## src/rtl/prio_intr_ctrl.sv

```systemverilog
// prio_intr_ctrl
//   Parametrised priority interrupt controller. Each of NUM_SRC interrupt
//   lines feeds a pending bit, either level-following or edge-latched. The
//   highest-priority eligible source is presented to the CPU one at a time
//   over a valid/ack/done handshake. Priority, enable, mode, pending clear
//   and the delivery threshold are programmed through an APB slave port.
//
// Ports
//   clk, rst            clock and synchronous active-high reset
//   psel .. pslverr     APB slave (zero wait states, error on illegal address)
//                       paddr[ADDR_W-1:ADDR_W-2] selects the region:
//                         0 priority, 1 {edge_mode,enable}, 2 pending, 3 threshold
//                       paddr[IDX_W-1:0] selects the source
//   intr_src            raw interrupt lines, synchronous to clk
//   intr_valid          an interrupt is being presented to the CPU
//   intr_id, intr_prio  index and priority of the presented source
//   intr_ack            CPU claims the presented interrupt
//   intr_done           CPU has finished servicing the claimed interrupt
//   busy                a claimed interrupt is in service

module prio_intr_ctrl #(
    parameter int NUM_SRC = 16,
    parameter int PRIO_W  = 4,
    parameter int DATA_W  = 8,
    parameter int IDX_W   = $clog2(NUM_SRC),
    parameter int ADDR_W  = IDX_W + 2
) (
    input  logic               clk,
    input  logic               rst,
    input  logic               psel,
    input  logic               penable,
    input  logic               pwrite,
    input  logic [ADDR_W-1:0]  paddr,
    input  logic [DATA_W-1:0]  pwdata,
    output logic [DATA_W-1:0]  prdata,
    output logic               pready,
    output logic               pslverr,
    input  logic [NUM_SRC-1:0] intr_src,
    output logic               intr_valid,
    output logic [IDX_W-1:0]   intr_id,
    output logic [PRIO_W-1:0]  intr_prio,
    input  logic               intr_ack,
    input  logic               intr_done,
    output logic               busy
);

    localparam logic [1:0] REG_PRIO = 2'd0;
    localparam logic [1:0] REG_MODE = 2'd1;
    localparam logic [1:0] REG_PEND = 2'd2;
    localparam logic [1:0] REG_THR  = 2'd3;

    localparam logic [1:0] ST_IDLE    = 2'd0;
    localparam logic [1:0] ST_VALID   = 2'd1;
    localparam logic [1:0] ST_SERVICE = 2'd2;

    logic [PRIO_W-1:0]  prio_q [NUM_SRC];
    logic [NUM_SRC-1:0] enable_q;
    logic [NUM_SRC-1:0] edge_mode_q;
    logic [NUM_SRC-1:0] pending_q;
    logic [NUM_SRC-1:0] src_q;
    logic [PRIO_W-1:0]  threshold_q;

    logic [1:0]         state_q;
    logic [IDX_W-1:0]   id_q;
    logic [PRIO_W-1:0]  prio_out_q;

    logic               apb_access;
    logic [1:0]         apb_region;
    logic [IDX_W-1:0]   apb_idx;
    logic               idx_oob;
    logic               apb_illegal;
    logic               apb_wr;

    logic [NUM_SRC-1:0] edge_rise;
    logic [NUM_SRC-1:0] apb_clr;
    logic [NUM_SRC-1:0] ack_clr;
    logic [NUM_SRC-1:0] eligible;
    logic               sel_eligible;

    logic               win_found;
    logic [IDX_W-1:0]   win_id;
    logic [PRIO_W-1:0]  win_prio;

    logic               unused_pwdata;

    // Only pwdata[PRIO_W-1:0] and pwdata[1:0] carry register content.
    assign unused_pwdata = ^pwdata;

    // APB decode. Only NUM_SRC sources exist, and the threshold region has a
    // single register at index 0; anything else is an error and is not written.
    assign apb_access  = psel & penable;
    assign apb_region  = paddr[ADDR_W-1:ADDR_W-2];
    assign apb_idx     = paddr[IDX_W-1:0];
    assign idx_oob     = ({1'b0, apb_idx} >= (IDX_W+1)'(NUM_SRC));
    assign apb_illegal = idx_oob | ((apb_region == REG_THR) && (apb_idx != '0));
    assign apb_wr      = apb_access & pwrite & ~apb_illegal;

    assign pready  = 1'b1;
    assign pslverr = apb_access & apb_illegal;

    // Read mux: data is only driven during a legal access phase, and bits not
    // backed by a register read as zero.
    always_comb begin
        prdata = '0;
        if (apb_access && !apb_illegal) begin
            case (apb_region)
                REG_PRIO: prdata[PRIO_W-1:0] = prio_q[apb_idx];
                REG_MODE: prdata[1:0]        = {edge_mode_q[apb_idx], enable_q[apb_idx]};
                REG_PEND: prdata[0]          = pending_q[apb_idx];
                default:  prdata[PRIO_W-1:0] = threshold_q;
            endcase
        end
    end

    // Configuration registers written over APB.
    always_ff @(posedge clk) begin
        if (rst) begin
            for (int i = 0; i < NUM_SRC; i++) begin
                prio_q[i] <= '0;
            end
            enable_q    <= '0;
            edge_mode_q <= '0;
            threshold_q <= '0;
        end else if (apb_wr) begin
            case (apb_region)
                REG_PRIO: prio_q[apb_idx] <= pwdata[PRIO_W-1:0];
                REG_MODE: begin
                    edge_mode_q[apb_idx] <= pwdata[1];
                    enable_q[apb_idx]    <= pwdata[0];
                end
                REG_THR:  threshold_q <= pwdata[PRIO_W-1:0];
                default:  ;
            endcase
        end
    end

    // Pending clear requests: an APB write of 1 to the pending region, or the
    // CPU acknowledging the presented source. Both only affect edge sources.
    always_comb begin
        apb_clr = '0;
        ack_clr = '0;
        if (apb_wr && (apb_region == REG_PEND) && pwdata[0]) begin
            apb_clr[apb_idx] = 1'b1;
        end
        if ((state_q == ST_VALID) && intr_ack) begin
            ack_clr[id_q] = 1'b1;
        end
    end

    // The rising edge is taken between the incoming line and its registered
    // copy, so an edge appears in pending on the first clock that sees it.
    // A new edge in the same cycle as a clear keeps the bit set so no
    // interrupt is lost. Level sources simply follow the registered line.
    assign edge_rise = intr_src & ~src_q;

    always_ff @(posedge clk) begin
        if (rst) begin
            src_q     <= '0;
            pending_q <= '0;
        end else begin
            src_q <= intr_src;
            for (int i = 0; i < NUM_SRC; i++) begin
                if (edge_mode_q[i]) begin
                    pending_q[i] <= edge_rise[i] |
                                    (pending_q[i] & ~(apb_clr[i] | ack_clr[i]));
                end else begin
                    pending_q[i] <= intr_src[i];
                end
            end
        end
    end

    // Arbitration: highest priority wins; the strict comparison while scanning
    // upward means the lowest index keeps a tie.
    always_comb begin
        win_found = 1'b0;
        win_id    = '0;
        win_prio  = '0;
        for (int i = 0; i < NUM_SRC; i++) begin
            eligible[i] = pending_q[i] & enable_q[i] & (prio_q[i] > threshold_q);
            if (eligible[i] && (!win_found || (prio_q[i] > win_prio))) begin
                win_found = 1'b1;
                win_id    = IDX_W'(i);
                win_prio  = prio_q[i];
            end
        end
    end

    assign sel_eligible = eligible[id_q];

    // Delivery FSM. While presenting, the chosen source is frozen (no
    // preemption); it is withdrawn if it stops being eligible, but an ack in
    // the same cycle takes precedence over the withdrawal.
    always_ff @(posedge clk) begin
        if (rst) begin
            state_q    <= ST_IDLE;
            id_q       <= '0;
            prio_out_q <= '0;
        end else begin
            case (state_q)
                ST_IDLE: begin
                    if (win_found) begin
                        state_q    <= ST_VALID;
                        id_q       <= win_id;
                        prio_out_q <= win_prio;
                    end
                end
                ST_VALID: begin
                    if (intr_ack) begin
                        state_q <= ST_SERVICE;
                    end else if (!sel_eligible) begin
                        state_q <= ST_IDLE;
                    end
                end
                ST_SERVICE: begin
                    if (intr_done) begin
                        state_q <= ST_IDLE;
                    end
                end
                default: state_q <= ST_IDLE;
            endcase
        end
    end

    assign intr_valid = (state_q == ST_VALID);
    assign busy       = (state_q == ST_SERVICE);
    assign intr_id    = id_q;
    assign intr_prio  = prio_out_q;

endmodule

```

## config.mk

```make
export PLATFORM = asap7
export DESIGN_NAME = prio_intr_ctrl
export DESIGN_NICKNAME = d
export VERILOG_FILES = /design/src/rtl/prio_intr_ctrl.sv
export SDC_FILE = /design/constraint.sdc
export NUM_CORES = 1
export LEC_CHECK = 0
export ABC_AREA = 1
export ABC_CLOCK_PERIOD_IN_PS = 2840
export BUFFER_PORTS_ARGS = -buffer_cell BUFx2_ASAP7_75t_R
export CORE_ASPECT_RATIO = 2
export CORE_UTILIZATION = 50
export CORNER = TC
export DETAILED_ROUTE_END_ITERATION = 6
export HOLD_SLACK_MARGIN = 6.0
export PLACE_DENSITY = 0.68
export SLEW_MARGIN = 30
export SYNTH_ARGS = -nofsm -noshare
export SYNTH_HDL_FRONTEND = slang
export SYNTH_SLANG_ARGS = --single-unit
```

## constraint.sdc

```tcl
# times in ps, capacitances in fF
create_clock -name clk -period 2840 [get_ports clk]
set_clock_uncertainty 10 [all_clocks]
set_input_delay 568 -clock clk [delete_from_list [all_inputs] [get_ports clk]]
set_output_delay 568 -clock clk [all_outputs]
set_load 5 [all_outputs]
```

## asap7_excerpts/config.mk

```make
# Excerpt of asap7/config.mk
# A value set with ?= is a default, which the design's own settings replace.
export DONT_USE_CELLS          = *x1p*_ASAP7* *xp*_ASAP7*
export DONT_USE_CELLS          += SDF* ICG*
export PLACE_DENSITY ?= 0.60
export MIN_ROUTING_LAYER       ?= M2
export MIN_CLK_ROUTING_LAYER   ?= M4
export MAX_ROUTING_LAYER       ?= M7
```

## asap7_excerpts/tech.lef

```lef
# Excerpt of asap7/lef/asap7_tech_1x_201209.lef
LAYER M1
  TYPE ROUTING ;
  DIRECTION VERTICAL ;
  PITCH 0.036 ;
  WIDTH 0.018 ;
END M1
LAYER M2
  TYPE ROUTING ;
  DIRECTION HORIZONTAL ;
  WIDTH 0.018 ;
  PITCH 0.045 0.036 ;
END M2
LAYER M3
  TYPE ROUTING ;
  DIRECTION VERTICAL ;
  PITCH 0.036 ;
  WIDTH 0.018 ;
END M3
LAYER M4
  TYPE ROUTING ;
  DIRECTION HORIZONTAL ;
  PITCH 0.048 ;
  WIDTH 0.024 ;
END M4
LAYER M5
  TYPE ROUTING ;
  DIRECTION VERTICAL ;
  PITCH 0.048 ;
  WIDTH 0.024 ;
END M5
LAYER M6
  TYPE ROUTING ;
  DIRECTION HORIZONTAL ;
  PITCH 0.064 ;
  WIDTH 0.032 ;
END M6
LAYER M7
  TYPE ROUTING ;
  DIRECTION VERTICAL ;
  PITCH 0.064 ;
  WIDTH 0.032 ;
  TYPE ROUTING ;
  DIRECTION VERTICAL ;
END M7
# Excerpt of asap7/lef/asap7sc7p5t_28_R_1x_220121a.lef
SITE asap7sc7p5t
  CLASS CORE ;
  SIZE 0.054 BY 0.270 ;
END asap7sc7p5t
```

## asap7_excerpts/setRC.tcl

```tcl
# Excerpt of asap7/setRC.tcl
# Resistance in kohm and capacitance in fF, per um of wire. Final timing uses extracted values instead.
set_layer_rc -layer M2 -resistance 4.62311E-02 -capacitance 1.84542E-01
set_layer_rc -layer M3 -resistance 3.63251E-02 -capacitance 1.53955E-01
set_layer_rc -layer M4 -resistance 2.03083E-02 -capacitance 1.89434E-01
set_layer_rc -layer M5 -resistance 1.93005E-02 -capacitance 1.71593E-01
set_layer_rc -layer M6 -resistance 1.18619E-02 -capacitance 1.76146E-01
set_layer_rc -layer M7 -resistance 1.25311E-02 -capacitance 1.47030E-01
set_wire_rc -signal -resistance 3.23151E-02 -capacitance 1.73323E-01
set_wire_rc -clock -resistance 5.13971E-02 -capacitance 1.44549E-01
```

## asap7_excerpts/cells.lib

```liberty
/* Parts of the Liberty data used for synthesis and timing (excerpt, values as in the source).
   Cells: for some kinds of gate, the type with the most total area after synthesis of run 1. It
   also covers part of the worst setup path after layout of run 1. Delay tables are given for some
   arcs of that path, cut to the rows and columns near its slews and loads. All files have the units
   and conditions of the first. Other cells, attributes and tables are omitted. */
/* asap7/lib/NLDM/asap7sc7p5t_AO_RVT_TT_nldm_211120.lib.gz */
library (asap7sc7p5t_AO_RVT_TT_nldm_211120) {
  delay_model : table_lookup;
  capacitive_load_unit (1,ff);
  leakage_power_unit : "1pW";
  time_unit : "1ps";
  voltage_unit : "1V";
  nom_temperature : 25;
  nom_voltage : 0.7;
  operating_conditions (PVT_0P7V_25C) {
    process : 1;
    temperature : 25;
    voltage : 0.7;
  }
  lu_table_template (delay_template_7x7_x1) {
    variable_1 : input_net_transition;
    variable_2 : total_output_net_capacitance;
  }
  cell (AOI21x1_ASAP7_75t_R) {
    area : 0.11664;
    leakage_power () {
      value : 126.959;
    }
    pin (Y) {
      direction : output;
      function : "(!A1 * !B) + (!A2 * !B)";
      timing () {
        related_pin : "A1";
        timing_sense : negative_unate;
        timing_type : combinational;
        cell_rise (delay_template_7x7_x1) {
          index_1 ("10, 20, 40");
          index_2 ("1.44, 2.88, 5.76, 11.52");
          values ( \
            "13.9756, 19.7324, 31.0021, 53.3398", \
            "16.4899, 22.2574, 33.635, 56.0495", \
            "20.1967, 27.066, 38.7575, 61.2457" \
          );
        }
      }
    }
    pin (A1) {
      direction : input;
      capacitance : 1.11252;
      rise_capacitance : 1.09883;
      fall_capacitance : 1.11252;
    }
    pin (A2) {
      direction : input;
      capacitance : 0.963289;
      rise_capacitance : 0.963289;
      fall_capacitance : 0.962465;
    }
    pin (B) {
      direction : input;
      capacitance : 1.13437;
      rise_capacitance : 1.13437;
      fall_capacitance : 1.1324;
    }
  }
}
/* asap7/lib/NLDM/asap7sc7p5t_INVBUF_RVT_TT_nldm_220122.lib.gz */
library (asap7sc7p5t_INVBUF_RVT_TT_nldm_211120) {
  lu_table_template (delay_template_7x7_x1) {
    variable_1 : input_net_transition;
    variable_2 : total_output_net_capacitance;
  }
  cell (INVx1_ASAP7_75t_R) {
    area : 0.04374;
    pin (Y) {
      direction : output;
      function : "!A";
      timing () {
        related_pin : "A";
        timing_sense : negative_unate;
        timing_type : combinational;
        cell_fall (delay_template_7x7_x1) {
          index_1 ("10, 20, 40");
          index_2 ("0.72, 1.44");
          values ( \
            "7.71302, 10.1596", \
            "10.1061, 13.3743", \
            "13.269, 17.8226" \
          );
        }
      }
    }
    pin (A) {
      direction : input;
      capacitance : 0.619928;
      rise_capacitance : 0.619928;
      fall_capacitance : 0.619647;
    }
  }
}
/* asap7/lib/NLDM/asap7sc7p5t_SEQ_RVT_TT_nldm_220123.lib */
library (asap7sc7p5t_SEQ_RVT_TT_nldm_220123) {
  lu_table_template (delay_template_7x7) {
    variable_1 : input_net_transition;
    variable_2 : total_output_net_capacitance;
  }
  cell (DFFHQNx1_ASAP7_75t_R) {
    area : 0.2916;
    leakage_power () {
      value : 229.737;
    }
    pin (QN) {
      direction : output;
      function : "IQN";
    }
    pin (CLK) {
      direction : input;
      capacitance : 0.474736;
      rise_capacitance : 0.474467;
      fall_capacitance : 0.474736;
    }
    pin (D) {
      direction : input;
      capacitance : 0.558822;
      rise_capacitance : 0.558822;
      fall_capacitance : 0.555706;
    }
    ff (IQN,IQNN) {
      clocked_on : "CLK";
      next_state : "!D";
    }
  }
  cell (DFFHQNx2_ASAP7_75t_R) {
    area : 0.30618;
    pin (QN) {
      direction : output;
      function : "IQN";
      timing () {
        related_pin : "CLK";
        timing_sense : non_unate;
        timing_type : rising_edge;
        cell_rise (delay_template_7x7) {
          index_1 ("5, 10, 20, 40");
          index_2 ("11.52, 23.04, 46.08, 92.16");
          values ( \
            "83.0843, 107.644, 153.85, 244.986", \
            "84.8516, 109.411, 155.613, 246.751", \
            "88.09, 112.649, 158.848, 249.989", \
            "93.5136, 118.073, 164.279, 255.417" \
          );
        }
      }
    }
    pin (CLK) {
      direction : input;
      capacitance : 0.474859;
      rise_capacitance : 0.474859;
      fall_capacitance : 0.474516;
    }
    pin (D) {
      direction : input;
      capacitance : 0.559029;
      rise_capacitance : 0.559029;
      fall_capacitance : 0.555874;
    }
    ff (IQN,IQNN) {
      clocked_on : "CLK";
      next_state : "!D";
    }
  }
}
/* asap7/lib/NLDM/asap7sc7p5t_SIMPLE_RVT_TT_nldm_211120.lib.gz */
library (asap7sc7p5t_SIMPLE_RVT_TT_nldm_211120) {
  lu_table_template (delay_template_7x7_x1) {
    variable_1 : input_net_transition;
    variable_2 : total_output_net_capacitance;
  }
  cell (NAND2x1_ASAP7_75t_R) {
    area : 0.08748;
    leakage_power () {
      value : 91.2355;
    }
    pin (Y) {
      direction : output;
      function : "(!A) + (!B)";
    }
    pin (A) {
      direction : input;
      capacitance : 0.990183;
      rise_capacitance : 0.990183;
      fall_capacitance : 0.953971;
    }
    pin (B) {
      direction : input;
      capacitance : 0.990331;
      rise_capacitance : 0.988843;
      fall_capacitance : 0.990331;
    }
  }
  cell (NAND3x1_ASAP7_75t_R) {
    area : 0.16038;
    pin (Y) {
      direction : output;
      function : "(!A) + (!B) + (!C)";
      timing () {
        related_pin : "A";
        timing_sense : negative_unate;
        timing_type : combinational;
        cell_fall (delay_template_7x7_x1) {
          index_1 ("80, 160");
          index_2 ("1.44, 2.88");
          values ( \
            "20.8201, 29.0211", \
            "25.0637, 36.195" \
          );
        }
      }
    }
    pin (A) {
      direction : input;
      capacitance : 1.29358;
      rise_capacitance : 1.29249;
      fall_capacitance : 1.29358;
    }
    pin (B) {
      direction : input;
      capacitance : 1.26033;
      rise_capacitance : 1.26033;
      fall_capacitance : 1.20717;
    }
    pin (C) {
      direction : input;
      capacitance : 1.208;
      rise_capacitance : 1.208;
      fall_capacitance : 1.14982;
    }
  }
  cell (NOR2x1_ASAP7_75t_R) {
    area : 0.08748;
    pin (Y) {
      direction : output;
      function : "(!A * !B)";
      timing () {
        related_pin : "A";
        timing_sense : negative_unate;
        timing_type : combinational;
        cell_rise (delay_template_7x7_x1) {
          index_1 ("5, 10, 20, 40");
          index_2 ("0.72, 1.44");
          values ( \
            "9.49606, 12.3667", \
            "11.0345, 13.9278", \
            "13.4771, 16.6966", \
            "16.7342, 20.6124" \
          );
        }
      }
    }
    pin (A) {
      direction : input;
      capacitance : 1.00136;
      rise_capacitance : 0.963743;
      fall_capacitance : 1.00136;
    }
    pin (B) {
      direction : input;
      capacitance : 1.01718;
      rise_capacitance : 1.01718;
      fall_capacitance : 1.01471;
    }
  }
}
```

Yosys cells after proc, flatten, opt, wreduce, memory -nomap -nowiden
Memory sizes are Yosys's and may differ from the RTL's.
Index checks and enable logic that the tools add are counted.
{ "op_classes": {"reduce_logical": 62, "eq_ne": 8, "bitwise": 103, "n_mux": 97, "n_lt_le_gt_ge": 35} }
{ "op_table": {"columns": ["op", "count"], "rows": [
  ["$mux W4", 33],
  ["$gt A4 B4 Y1", 31],
  ["$and A1 B1 Y1", 52],
  ["$mux W1", 46],
  ["$bwmux W16", 2],
  ["$mux W16", 2],
  ["$or A1 B1 Y1", 32],
  ["$logic_and A1 B1 Y1", 22],
  ["$not A1 Y1", 17],
  ["$and A16 B16 Y16", 1],
  ["$bmux W1 S4", 4],
  ["$logic_not A1 Y1", 16],
  ["$not A16 Y16", 1],
  ["$logic_or A1 B1 Y1", 15],
  ["$lt A4 B5 Y1 const B", 2],
  ["$demux W1 S4", 2],
  ["$ge A4 B1 Y1 const B", 2],
  ["$mux W2", 4],
  ["$eq A2 B2 Y1 const B", 3],
  ["$pmux W1 S3", 2],
  ["$pmux W2 S3", 1],
  ["$reduce_and A2 Y1", 3],
  ["$eq A2 B1 Y1 const B", 2],
  ["$logic_not A2 Y1", 2],
  ["other kinds (7)", 8]
]} }
{ "totals": {"ram_bits": 64, "output_inout_bits": 20, "in_bits": 37, "wordCells": 314, "memories": 1, "ff_bits": 78} }
{ "mem_list": {"columns": ["name", "depth", "word_bits", "rd", "rd_clocked_by_memory_dff", "wr", "line_no", "rtl"], "rows": [
  ["prio_q", 16, 4, 17, 0, 16, "56", "logic [PRIO_W-1:0] prio_q [NUM_SRC];"]
]} }

Longest topological paths before layout
Gate-level depths: netlist of run 1.
An unclocked memory read counts as a cell.
{ "logic_depth": {"ltp_word": 66, "ltp_mapped": 99, "mapped_depth_nobuf": 93} }

Worst setup path after synthesis of run 1
OpenSTA, ideal clock, no wires.
{ "synth_timing": {"path_kind": "reg2reg", "startpoint": "mem prio_q[0][1]", "endpoint": "reg id_q[0], in the netlist intr_id[0]", "arrival_time_ps": 2101.6, "path_stages_with_launch": 91, "required_ps": 2809.1, "slack_ps": 707.5, "synth_period_minus_slack_ps": 2132.5, "setup_time_ps": 20.9, "path_buffers": 1, "cell_sequence": "DFFHQNx1 -> INVx4 -> NOR2x1 -> NOR2x1 -> NAND2x1 -> AOI21x1 -> NAND3x1 -> NAND2x1 -> NOR2x1 -> AOI21x1 -> OAI21x1 -> AOI21x1 -> NOR2x1 -> NAND2x1 -> OAI21x1 -> AOI21x1 -> NOR2x1 -> AOI21x1 -> [55 not listed] -> NAND2x1 -> OAI21x1 -> AOI21x1 -> OAI21x1 -> AOI21x1 -> INVx2 -> NAND2x1 -> NOR2x1 -> OAI21x1 -> NOR2x1 -> OAI21x1 -> INVx1 -> NOR2x1 -> NOR2x1 -> AOI21x1 -> INVx3 -> AO21x1 -> AOI21x1"} }
{ "synth_lines": {"columns": ["element", "line_no", "rtl"], "rows": [
  ["start, declared", "56", null],
  ["end signal, assigned", "204", "id_q <= win_id;"],
  ["end, declared", "64", "logic [IDX_W-1:0] id_q;"]
]} }

Worst setup path in the final report of run 1
{ "layout_timing": {"startpoint": "reg threshold_q[2]", "endpoint": "reg id_q[0], in the netlist intr_id[0]"} }
{ "layout_via": {"elab_chain_cells": 64, "word_cells_on_any_way": 139} }
{ "layout_lines": {"columns": ["element", "line_no", "rtl"], "rows": [
  ["start, declared", "61", "logic [PRIO_W-1:0] threshold_q;"],
  ["start signal, assigned", "131", "REG_THR: threshold_q <= pwdata[PRIO_W-1:0];"],
  ["$gt A4 B4 Y1", "180", "eligible[i] = pending_q[i] & enable_q[i] & (prio_q[i] > threshold_q);"],
  ["$and A1 B1 Y1", "180", null],
  ["$mux W4 or $mux W1 (tied branches)", "181", "if (eligible[i] && (!win_found || (prio_q[i] > win_prio))) begin"],
  ["$gt A4 B4 Y1 or $logic_not A1 Y1 (tied branches)", "181", null],
  ["$logic_or A1 B1 Y1", "181", null],
  ["$logic_and A1 B1 Y1", "181", null],
  ["$mux W4 or $mux W1 (tied branches)", "181", null],
  ["$gt A4 B4 Y1 or $logic_not A1 Y1 (tied branches)", "181", null],
  ["[48 not listed]", null, null],
  ["$logic_or A1 B1 Y1", "181", null],
  ["$logic_and A1 B1 Y1", "181", null],
  ["$mux W4 or $mux W1 (tied branches)", "181", null],
  ["$gt A4 B4 Y1 or $logic_not A1 Y1 (tied branches)", "181", null],
  ["$logic_or A1 B1 Y1", "181", null],
  ["$logic_and A1 B1 Y1", "181", null],
  ["$mux W1", "181", null],
  ["$reduce_and A2 Y1 (no source line)", null, null]
]} }
Several ways; a longest one is shown, not always the timed one.
A chain may end at the register's enable or synchronous reset.

The excerpt's cells in the synthesized netlist of run 1
{ "synth_cells_by_type": {"columns": ["cell_type", "count", "area_um2"], "rows": [
  ["DFFHQNx1", 142, 41.407],
  ["NAND2x1", 215, 18.808],
  ["AOI21x1", 154, 17.963],
  ["INVx1", 233, 10.191],
  ["NOR2x1", 111, 9.710],
  ["NAND3x1", 59, 9.462],
  ["types not in the excerpt (34)", 766, 83.660],
  ["total", 1680, 191.202]
]} }

Cell delays on the worst setup path of the routed design of run 1
With extracted wires. A load is pins plus wire; the timer also models wire resistance, so a delay can differ from the table's value at that load.
{ "layout_launch": {"path_kind": "reg2reg", "launch_clk_at_ps": 80.6} }
{ "layout_path_arcs": {"columns": ["cell_type", "pins", "edges", "wire_delay_in_ps", "input_slew_ps", "fanout", "load_fF", "cell_delay_ps", "out_arrival_ps"], "rows": [
  ["DFFHQNx2", "CLK->QN", "rise->rise", 0.0, 12.3, 35, 25.67, 110.4, 191.0],
  ["NOR2x1", "A->Y", "rise->fall", 1.4, 134.8, 1, 1.30, 35.3, 227.8],
  ["NOR2x1", "A->Y", "fall->rise", 0.2, 36.7, 1, 1.31, 19.2, 247.1],
  ["NAND2x1", "B->Y", "rise->fall", 0.2, 21.6, 1, 1.03, 11.7, 259.0],
  ["AOI21x1", "A2->Y", "fall->rise", 0.1, 13.2, 9, 12.09, 55.6, 314.7],
  ["NAND3x1", "A->Y", "rise->fall", 1.9, 114.9, 2, 2.43, 29.1, 345.7],
  ["NAND2x1", "A->Y", "fall->rise", 0.2, 39.8, 1, 1.04, 23.0, 368.8],
  ["NOR2x1", "B->Y", "rise->fall", 0.0, 22.8, 1, 1.11, 13.9, 382.8],
  ["AOI21x1", "A2->Y", "fall->rise", 0.1, 16.9, 3, 3.08, 22.7, 405.6],
  ["OAI21x1", "A2->Y", "rise->fall", 0.2, 35.9, 3, 2.98, 21.4, 427.1],
  ["AOI21x1", "A1->Y", "fall->rise", 0.2, 27.0, 2, 2.40, 21.8, 449.1],
  ["NOR3x1", "B->Y", "rise->fall", 0.2, 38.8, 1, 1.00, 21.5, 470.8],
  ["[64 not listed]", null, null, null, null, null, null, null, null],
  ["NAND2x1", "A->Y", "fall->rise", 0.1, 20.2, 2, 2.36, 22.5, 2315.6],
  ["NOR2x1", "A->Y", "rise->fall", 0.2, 28.8, 1, 1.05, 17.1, 2332.9],
  ["OAI21x1", "A2->Y", "fall->rise", 0.1, 16.7, 8, 8.15, 41.8, 2374.8],
  ["NOR2x1", "B->Y", "rise->fall", 0.9, 79.5, 2, 2.21, 30.6, 2406.3],
  ["OAI21x1", "A2->Y", "fall->rise", 0.2, 34.0, 2, 2.10, 22.9, 2429.4],
  ["INVx1", "A->Y", "rise->fall", 0.1, 29.8, 1, 1.02, 13.3, 2442.8],
  ["NOR2x1", "A->Y", "fall->rise", 0.0, 14.2, 1, 1.05, 13.4, 2456.3],
  ["NOR2x1", "A->Y", "rise->fall", 0.1, 15.6, 2, 1.80, 16.0, 2472.4],
  ["AOI21x1", "A1->Y", "fall->rise", 0.2, 18.6, 6, 7.50, 39.7, 2512.2],
  ["INVx3", "A->Y", "rise->fall", 1.0, 77.4, 3, 2.54, 17.6, 2530.7],
  ["AO21x1", "A1->Y", "fall->fall", 0.2, 21.0, 1, 1.03, 26.0, 2556.9],
  ["AOI21x1", "A2->Y", "fall->rise", 0.1, 14.3, 1, 0.65, 12.4, 2569.4]
]} }
{ "layout_path_end": {"arrival_time_ps": 2569.5, "required_ps": 2888.5, "slack_ps": 319.1} }

==> metrics.cfg, run 1 <==
[cts]
cts.hold.buffers_added = 0
cts-root-buf = BUFx8
cts_made_buffers = 17
clk_latency_ps = 81
cts_tree = done
cts.path.max_buffers = 2
htreeDepth = 4
post_cts_resized = 0
cts_sinks = 142
cts_setup_buffers = 0
path_clk_slew_ps = 13

[setup_path]
endpoint_kind = register
cp_slowest_cell = DFFHQNx2
cp.arrival_ps = 2569
crit_required_ps = 2889
cpPeakStageDelay_ps = 110
crit_cells = 87
worst_path_dominant_cell_family = simple AND/OR/NAND/NOR gates
r2r-end = intr_id[0]$_SDFFE_PP0P_
crit_path_frequent_cell = NAND2x1
startpoint_type = register
cp-startpoint = threshold_q[2]$_SDFFE_PP0P_
cp_max_fo = 35
setup.worst_path.end = intr_id[0]$_SDFFE_PP0P_
r2r-start = threshold_q[2]$_SDFFE_PP0P_
timing_worst_setup_path_type = reg -> reg
r2r_cells = 87
r2r_slack_ps = 319
critPathBufInv = 6

[detailed_routing]
m4_length_um = 377
wirelength_mm = 4.38
first_pass_iters = 4
remaining_drc_errors = 0
dr_total_vias = 14800
vias_per_cell = 7.89
route.m3.wl_mm = 2.29
drtIter0Drc = 403
m2_length_mm = 1.65
ant_nets = 0
wire_per_inst_um = 2.33

[status]
outcome = complete, no violations

[floorplanning]
chipHeight_um = 29.7
core-area_um2 = 379
die_area_um2 = 469
die_width_um = 15.8
initial_core_util = 0.504
ios = 57
rows = 102

[global_route]
grt_pass1_vias = 13300
grt_pass1_wl_mm = 6.86
gr-usage-all-layers = 0.113
overflow = 0
grt_max_degree = 81

[final_layout]
drive_above_1_share = 0.186
layout_common_cells = INVx1, NAND2x1, AOI21x1
diodes = 0
fin_cells = 1878
layout_commonest_cell = INVx1
area_delta_synth_final_pct = 5.33
design_area_um2 = 201
nNetsFinal = 1698

[synth]
yosysWarnings = 1
synth_area_um2 = 191
netlist_instances = 1680
synth_seq_cells = 142
ys_types = 40
avgSynthCellArea_um2 = 0.114
ys_seq_area_frac = 0.217

[worst_hold_path]
hp-class = reg -> reg

[timing]
clock.fmax_mhz = 397
finalCriticalPeriod_ps = 2521
finalCritPeriodShare = 0.888
setup-violations-final = 0
slew_headroom = 0.328
hold_viol_final = 0
grt_setup_unrepaired = false
tightest_slew_ps = 215
slew_viol_final = 0
tns_ps = 0

[placement]
placed_cell_area_um2 = 193
routabilityCongestion = 0.591
port_buffers = 47
hpwl_mm = 3.29
dp.cells = 1844

[power_and_ir_drop]
switching_share = 0.223
power_frac_seq = 0.401
ir_drop_v = 0.000480
p_switching_uw = 33.8
clock_power_share = 0.543
p_int_uw = 117
cellLeakagePower_uw = 0.202
combPwrFrac = 0.055
power.density_nw_per_um2 = 751

[run]
maxCapViolations = 0

## cell families after synthesis
kind of cell	Yosys count	synth area share
other	2	0.000458
buffers and inverters	349	0.101
and+or+nand+nor	573	0.303
adders and majority gates	6	0.00412
AOI/OAI and AO/OA	608	0.375
DFF	142	0.217
## worst register-to-register path: cells and delay by family (launching register included)
family / cells / stage delay (ps)
AO/OA/AOI/OAI: 33 / 1098
flip-flops: 1 / 110
AND/OR/NAND/NOR: 48 / 1187
buffers and inverters: 6 / 94
## Yosys cell counts, drive strengths merged
cell	n	area, µm²
AOI22	5	0.729
AND5	2	0.233
NOR3	34	5.45
AOI221	2	0.408
NAND2	220	19.5
NOR2	117	10.6
AO21	27	2.36
NAND3	60	9.75
DFFHQN	142	41.4
OAI22	2	0.292
OR2	16	1.40
AOI21	154	18.0
OR4	3	0.306
OA211	73	8.51
AND4	2	0.204
AOI211	1	0.175
BUF	94	7.68
AND2	57	5.04
AO22	66	8.66
TIEHI	1	0.0437
OAI21	132	15.4
AO32	80	9.33
AND3	19	1.66
OA21	39	3.98
TIELO	1	0.0437
INV	255	11.5
AO221	27	3.94
OR3	43	3.76
MAJ	6	0.787
## worst min path at each step
stage,startpoint,end,slack [ps],cells after the start
after floorplan,intr_id[1]$_SDFFE_PP0P_,intr_id[1]$_SDFFE_PP0P_,61,1
after detailed placement,intr_prio[1]$_SDFFE_PP0P_,intr_prio[1]$_SDFFE_PP0P_,61,3
after CTS,src_q[8]$_SDFF_PP0_,pending_q[8]$_SDFF_PP0_,59,2
after global routing,src_q[8]$_SDFF_PP0_,pending_q[8]$_SDFF_PP0_,61,2
after global placement,intr_prio[1]$_SDFFE_PP0P_,intr_prio[1]$_SDFFE_PP0P_,60,3
final,src_q[8]$_SDFF_PP0_,pending_q[8]$_SDFF_PP0_,59,2
## power groups by stage
stage | Clock [µW] | Sequential, µW | Combinational (µW)
final | 82.1 | 60.7 | 8.39
after CTS | 82.2 | 60.8 | 8.13
after global routing | 84.1 | 60.7 | 8.69
after floorplan | 0 | 62.1 | 6.72
after global placement | 0 | 62.3 | 8.11
after detailed placement | 0 | 62.3 | 8.11
## registers in the layout, indices dropped and copies added (netlist names)
signal       cells
prio_q          64
edge_mode_q     16
intr_id          4
intr_prio        4
src_q           16
enable_q        16
pending_q       16
state_q          2
threshold_q      4
## area by class of cell
cell class	instances	area, µm²
clock inverters	5	0.408
fillers	2161	178
repair buffers	53	4.07
tie cells	5	0.219
multi-input cells	1187	130
inverters	255	11.6
well taps	204	5.95
flip-flops and latches	142	41.4
clock buffers	27	7.29
## metrics by stage
| stage | setup WS, ps | utilization | power [µW] | hold slack [ps] |
|---|---|---|---|---|
| floorplan | 707 | - | 68.8 | 61.3 |
| global placement | 293 | 0.510 | 70.4 | 60.1 |
| detailed placement | 304 | 0.510 | 70.4 | 60.8 |
| CTS | 291 | 0.530 | 151 | 59.3 |
| global route | 195 | 0.531 | 153 | 60.5 |
| finish | 319 | 0.531 | 151 | 58.6 |
## routing by layer
layer,GRT usage,vias up,part of all wire
M2,0.268,8176,0.38
M3,0.238,782,0.52
M6,0,0,0
M4,0.0198,61,0.086
M5,0.0177,0,0.014
M1,-,5807,-
M7,0,-,0
Power figures use the tool's default switching activity.
==> inputs of run 2 (changes only) <==
Settings changed: BUFFER_PORTS_ARGS -buffer_cell BUFx2_ASAP7_75t_R to -buffer_cell BUFx4_ASAP7_75t_R, GPL_ROUTABILITY_DRIVEN set to 0.
==> run 2 against run 1 <==
  * Power down 1.2%
  * Die area unchanged
  * Highest routed layer unchanged
  * First-iteration DRC count down 16%
  * Wire length up 3.8%
  * Setup slack worse by 12 ps
  * Critical path depth unchanged
  * Global-route usage up 0.42 points
  * Sequential power about the same
  * Register-to-register slack worse by 12 ps
  * Sequential cell count unchanged
  * Sequential share of layout area down 0.12 points
==> metrics.cfg, run 2 (synthesis results as in run 1) <==
[floorplanning]
die_width_um = 15.8  ; unchanged
chipHeight_um = 29.7  ; unchanged
core-area_um2 = 379  ; unchanged
rows = 102  ; unchanged
initial_core_util = 0.504  ; unchanged
ios = 57  ; unchanged
die_area_um2 = 469  ; unchanged

[final_layout]
regMostFlops = prio_q
final_util = 0.534  ; +0.00292
fin_cells = 1878  ; unchanged
drive_above_1_share = 0.186  ; -0.000597
largest_register_ffs = 64  ; unchanged
area_delta_synth_final_pct = 5.91
diodes = 0  ; unchanged
nNetsFinal = 1698  ; unchanged
layout_common_cells = INVx1, NAND2x1, AOI21x1
layout_commonest_cell = INVx1

[timing]
slew_viol_final = 0  ; unchanged
finalCritPeriodShare = 0.892  ; +0.00422
grt_setup_unrepaired = false
tns_ps = 0  ; unchanged
clock.fmax_mhz = 395  ; -0.47%
finalCriticalPeriod_ps = 2533  ; +12.0 ps
holdWs_ps = 56.5  ; -2.13 ps
setup-violations-final = 0  ; unchanged
tightest_slew_ps = 219  ; +4.29 ps
hold_viol_final = 0  ; unchanged
slew_headroom = 0.314  ; -0.0134

[global_route]
grt_pass1_vias = 13700  ; +3.2%
gr-usage-all-layers = 0.117  ; +0.00419
overflow = 0  ; unchanged
grt_pass1_wl_mm = 7.12  ; +3.9%
grt_max_degree = 81  ; unchanged

[cts]
cts_setup_buffers = 0  ; unchanged
cts.path.max_buffers = 2  ; unchanged
post_cts_resized = 0  ; unchanged
cts_sinks = 142  ; unchanged
cts_made_buffers = 17  ; unchanged
htreeDepth = 4  ; unchanged
cts_tree = done
clk_latency_ps = 84  ; +3 ps
path_clk_slew_ps = 13  ; about the same
cts-root-buf = BUFx8
cts.hold.buffers_added = 0  ; unchanged

[detailed_routing]
drtIter0Drc = 340  ; -16%
remaining_drc_errors = 0  ; unchanged
ant_nets = 0  ; unchanged
first_pass_iters = 6  ; +2
wirelength_mm = 4.55  ; +3.8%
dr_total_vias = 15000  ; +1.2%
wire_per_inst_um = 2.42  ; +3.8%
route.m3.wl_mm = 2.43  ; +5.9%
m2_length_mm = 1.67  ; +1.3%
vias_per_cell = 7.99  ; +1.2%
m4_length_um = 379  ; +0.53%

[setup_path]
cp_max_fo = 11  ; -69%
cp-startpoint = threshold_q[2]$_SDFFE_PP0P_
critPathBufInv = 8  ; +2
startpoint_type = register
cp_slowest_cell = DFFHQNx1
crit_path_frequent_cell = NAND2x1
r2r_cells = 87  ; unchanged
crit_cells = 87  ; unchanged
timing_worst_setup_path_type = reg -> reg
cp.arrival_ps = 2582  ; +13 ps
crit_required_ps = 2889  ; about the same
endpoint_kind = register
worst_path_dominant_cell_family = simple AND/OR/NAND/NOR gates
cpPeakStageDelay_ps = 88  ; -23 ps
r2r-start = threshold_q[2]$_SDFFE_PP0P_

[run]
maxCapViolations = 0  ; unchanged

[power_and_ir_drop]
power_uw = 149  ; -1.2%
ir_drop_v = 0.000453  ; -5.7%
cellLeakagePower_uw = 0.204  ; +1.3%
power.density_nw_per_um2 = 738  ; -1.8%

[placement]
hpwl_mm = 3.44  ; +4.4%
dp.cells = 1846  ; +0.11%
port_buffers = 47  ; unchanged

[worst_hold_path]
hp-class = reg -> reg
whs_path_depth = 2  ; unchanged
min-delay-start = src_q[3]$_SDFF_PP0_

[status]
outcome = complete, no violations

-- run 2: final cells by class --
type / count / area [µm²]
fill: 2004 / 177
multi-input combinational: 1187 / 130
sequential: 142 / 41.4
inverter: 255 / 11.6
clock buffer: 26 / 6.98
tap: 204 / 5.95
timing repair buffer: 53 / 5.44
clock inverter: 6 / 0.467
tie: 5 / 0.219
-- run 2: path summary, 6_finish.rpt --
path / endpoint / slack (ps)
worst max-delay path: intr_id[0]$_SDFFE_PP0P_ / 307
worst min-delay path: pending_q[3]$_SDFF_PP0_ / 57
worst max register to register: intr_id[0]$_SDFFE_PP0P_ / 307
worst min register to register: pending_q[3]$_SDFF_PP0_ / 57
-- run 2: metal layers --
layer	track usage	vias up	share of wire
M7	0	-	0
M6	0	0	0
M5	0.0203	0	0.016
M4	0.0206	60	0.083
M3	0.253	829	0.53
M2	0.268	8311	0.37
M1	-	5807	-
-- run 2: report_power, final --
part	leakage (µW)	switching, µW	internal [µW]
Sequential	0.0313	0.334	60.3
Clock	0.0114	27.7	52.2
Combinational	0.162	5.80	2.95
Total	0.204	33.8	115
-- run 2: worst register-to-register path: cells and delay by family, from the launching register on --
| kind | cells | stage delay (ps) |
|---|---|---|
| AOI/OAI and AO/OA | 33 | 1088 |
| buffers and inverters | 8 | 151 |
| and+or+nand+nor | 46 | 1172 |
| DFF | 1 | 88 |
-- run 2: through the flow --
| stage | setup WS [ps] | cell area, µm² |
|---|---|---|
| finish | 307 | 203 |
| global route | 194 | 203 |
| CTS | 328 | 203 |
| detailed placement | 339 | 195 |
| global placement | 320 | 195 |
| floorplan | 707 | 191 |
==> inputs of run 3 (changes only) <==
Settings changed: ABC_CLOCK_PERIOD_IN_PS 2840 to 2310, PLACE_DENSITY 0.68 to 0.7.
Clock period 2840 ps to 2310 ps, I/O delays scaled along.
==> run 3 against run 2 <==
  * Core utilization increased by 1.3 points
  * Combinational power increased by 22%
  * Count of clock-buffer cells in the layout unchanged
  * Non-clock buffer count increased by 46
  * Clock power increased by 28%
  * Die area unchanged
  * Cell count increased by 2.4%
  * Sequential share of layout area decreased by 0.49 points
  * Wire length decreased by 2.9%
  * Critical path depth increased by 4
  * Critical path type unchanged
  * Largest cell class unchanged
  * Largest power group unchanged
==> metrics.cfg, run 3 (synthesis results as in run 1) <==
[setup_path]
timing_worst_setup_path_type = reg -> reg
crit_required_ps = 2360  ; -530 ps
endpoint_kind = register
startpoint_type = register
cpPeakStageDelay_ps = 63  ; -25 ps
cp.arrival_ps = 2245  ; -337 ps
cp_slowest_cell = DFFHQNx1
cp_max_fo = 33  ; +22

[global_route]
gr-usage-m4 = 0.0214  ; +0.000763
grt_pass1_wl_mm = 6.85  ; -3.8%
grt-busiest-layer = M2
grt_pass1_vias = 13200  ; -3.6%
use_m3 = 0.238  ; -0.0155
grt_max_degree = 81  ; unchanged
gr-usage-all-layers = 0.113  ; -0.00396
grt_use_m2 = 0.271  ; +0.00259
overflow = 0  ; unchanged

[final_layout]
fin_cells = 1923  ; +2.4%
regMostFlops = prio_q
area_delta_synth_final_pct = 8.57
drive_above_1_share = 0.208  ; +0.0219
final_util = 0.547  ; +0.0134
nNetsFinal = 1744  ; +2.7%
diodes = 0  ; unchanged
design_area_um2 = 208  ; +2.5%
layout_common_cells = INVx1, NAND2x1, AOI21x1
num-fill-cells = 2077  ; +3.6%
largest_register_ffs = 64  ; unchanged
layout_commonest_cell = INVx1

[floorplanning]
rows = 102  ; unchanged
ios = 57  ; unchanged
die_area_um2 = 469  ; unchanged
die_width_um = 15.8  ; unchanged
core-area_um2 = 379  ; unchanged
chipHeight_um = 29.7  ; unchanged
initial_core_util = 0.504  ; unchanged

[placement]
dp.cells = 1850  ; +0.22%
place_ws_ps = -134  ; -473 ps
hpwl_mm = 3.27  ; -5.0%
port_buffers = 47  ; unchanged
placed_cell_area_um2 = 195  ; +0.12%

[timing]
layout_setup_ws_ps = 115  ; -193 ps
setup-violations-final = 0  ; unchanged
tightest_slew_ps = 211  ; -8.57 ps
finalCriticalPeriod_ps = 2195  ; -337 ps
finalCritPeriodShare = 0.950  ; +0.0585
slew_headroom = 0.341  ; +0.0268
hold_viol_final = 0  ; unchanged
grt_setup_unrepaired = false
clock.fmax_mhz = 455  ; +15%
slew_viol_final = 0  ; unchanged

[power_and_ir_drop]
power.density_nw_per_um2 = 905  ; +23%
ir_drop_v = 0.000602  ; +33%
cellLeakagePower_uw = 0.217  ; +6.1%

[detailed_routing]
wirelength_mm = 4.41  ; -2.9%
remaining_drc_errors = 0  ; unchanged
dr_total_vias = 15100  ; +0.89%
m2_length_mm = 1.63  ; -2.2%
first_pass_iters = 4  ; -2
wire_per_inst_um = 2.29  ; -5.2%
route.m3.wl_mm = 2.32  ; -4.4%
ant_nets = 0  ; unchanged
vias_per_cell = 7.87  ; -1.5%
drtIter0Drc = 382  ; +12%
m4_length_um = 418  ; +10%

[cts]
cts_made_buffers = 17  ; unchanged
path_clk_slew_ps = 13  ; about the same
htreeDepth = 4  ; unchanged
cts_tree = done
cts.path.max_buffers = 2  ; unchanged
cts_sinks = 142  ; unchanged
cts-root-buf = BUFx8
clk_latency_ps = 80  ; -3 ps
cts.hold.buffers_added = 0  ; unchanged

[run]
maxCapViolations = 0  ; unchanged

[worst_hold_path]
hp-class = reg -> reg

[status]
outcome = complete, no violations

## run 3: cell types whose count changed in the layout (fill, tap and decap cells not counted)
| cell | delta |
|---|---|
| BUFx4f | +2 |
| BUFx2 | -1 |
| BUFx24 | +2 |
| DFFHQNx1 | -1 |
| BUFx6f | +12 |
| INVx3 | -1 |
| BUFx3 | +34 |
| BUFx10 | -3 |
| DFFHQNx2 | +1 |
## run 3: cell type report
class	instances	area (µm²)	area share
flip-flops and latches	142	41.4	0.200
multi-input cells	1187	130	0.629
clock buffers	26	7.41	0.0357
well taps	204	5.95	0.0287
tie cells	5	0.219	0.00105
repair buffers	99	10.2	0.0490
inverters	255	11.6	0.0557
clock inverters	5	0.394	0.00190
## run 3: final timing paths
| kind | endpoint | slack, ps | from | cells after the start |
|---|---|---|---|---|
| setup reg to reg | intr_id[0]$_SDFFE_PP0P_ | 115 | threshold_q[2]$_SDFFE_PP0P_ | 91 |
| hold reg to reg | pending_q[7]$_SDFF_PP0_ | 59 | src_q[7]$_SDFF_PP0_ | 2 |
| setup / recovery | intr_id[0]$_SDFFE_PP0P_ | 115 | threshold_q[2]$_SDFFE_PP0P_ | 91 |
| hold / removal | pending_q[7]$_SDFF_PP0_ | 59 | src_q[7]$_SDFF_PP0_ | 2 |
## run 3: what timing repair did
| action | CTS | global route |
|---|---|---|
| setup buffers | 21 | 21 |
| endpoints found under the setup margin | 8 | 8 |
| resized for setup | 0 | 1 |
| gates cloned | 0 | 0 |
| pin swaps | 12 | 5 |
## run 3: per-stage QoR
stage | hold WS [ps] | total power, µW | TNS, ps
floorplan | 61.3 | 84.6 | 0
global placement | 60.1 | 87.1 | -813
detailed placement | 60.4 | 87.1 | -943
CTS | 57.2 | 188 | 0
global route | 60.7 | 191 | 0
finish | 59.2 | 188 | 0
## run 3: routing by layer
metal	vias to the layer above	share of wire
M5	0	0.010
M2	8341	0.37
M6	0	0
M1	5898	-
M4	49	0.095
M3	853	0.53
M7	-	0
## run 3: critical path: cells and delay by family (launching register included)
kind                   cells  cell delay [ps]
and+or+nand+nor           34              669
AOI/OAI and AO/OA         39              983
DFF                        1               63
buffers and inverters     18              423
## run 3: power breakdown
group	leakage, µW	internal, µW	switching, µW	total [µW]
clock	0.0120	68.3	34.1	102
sequential	0.0314	74.1	0.353	74.5
combinational	0.174	3.61	7.14	10.9
total	0.217	146	41.6	188
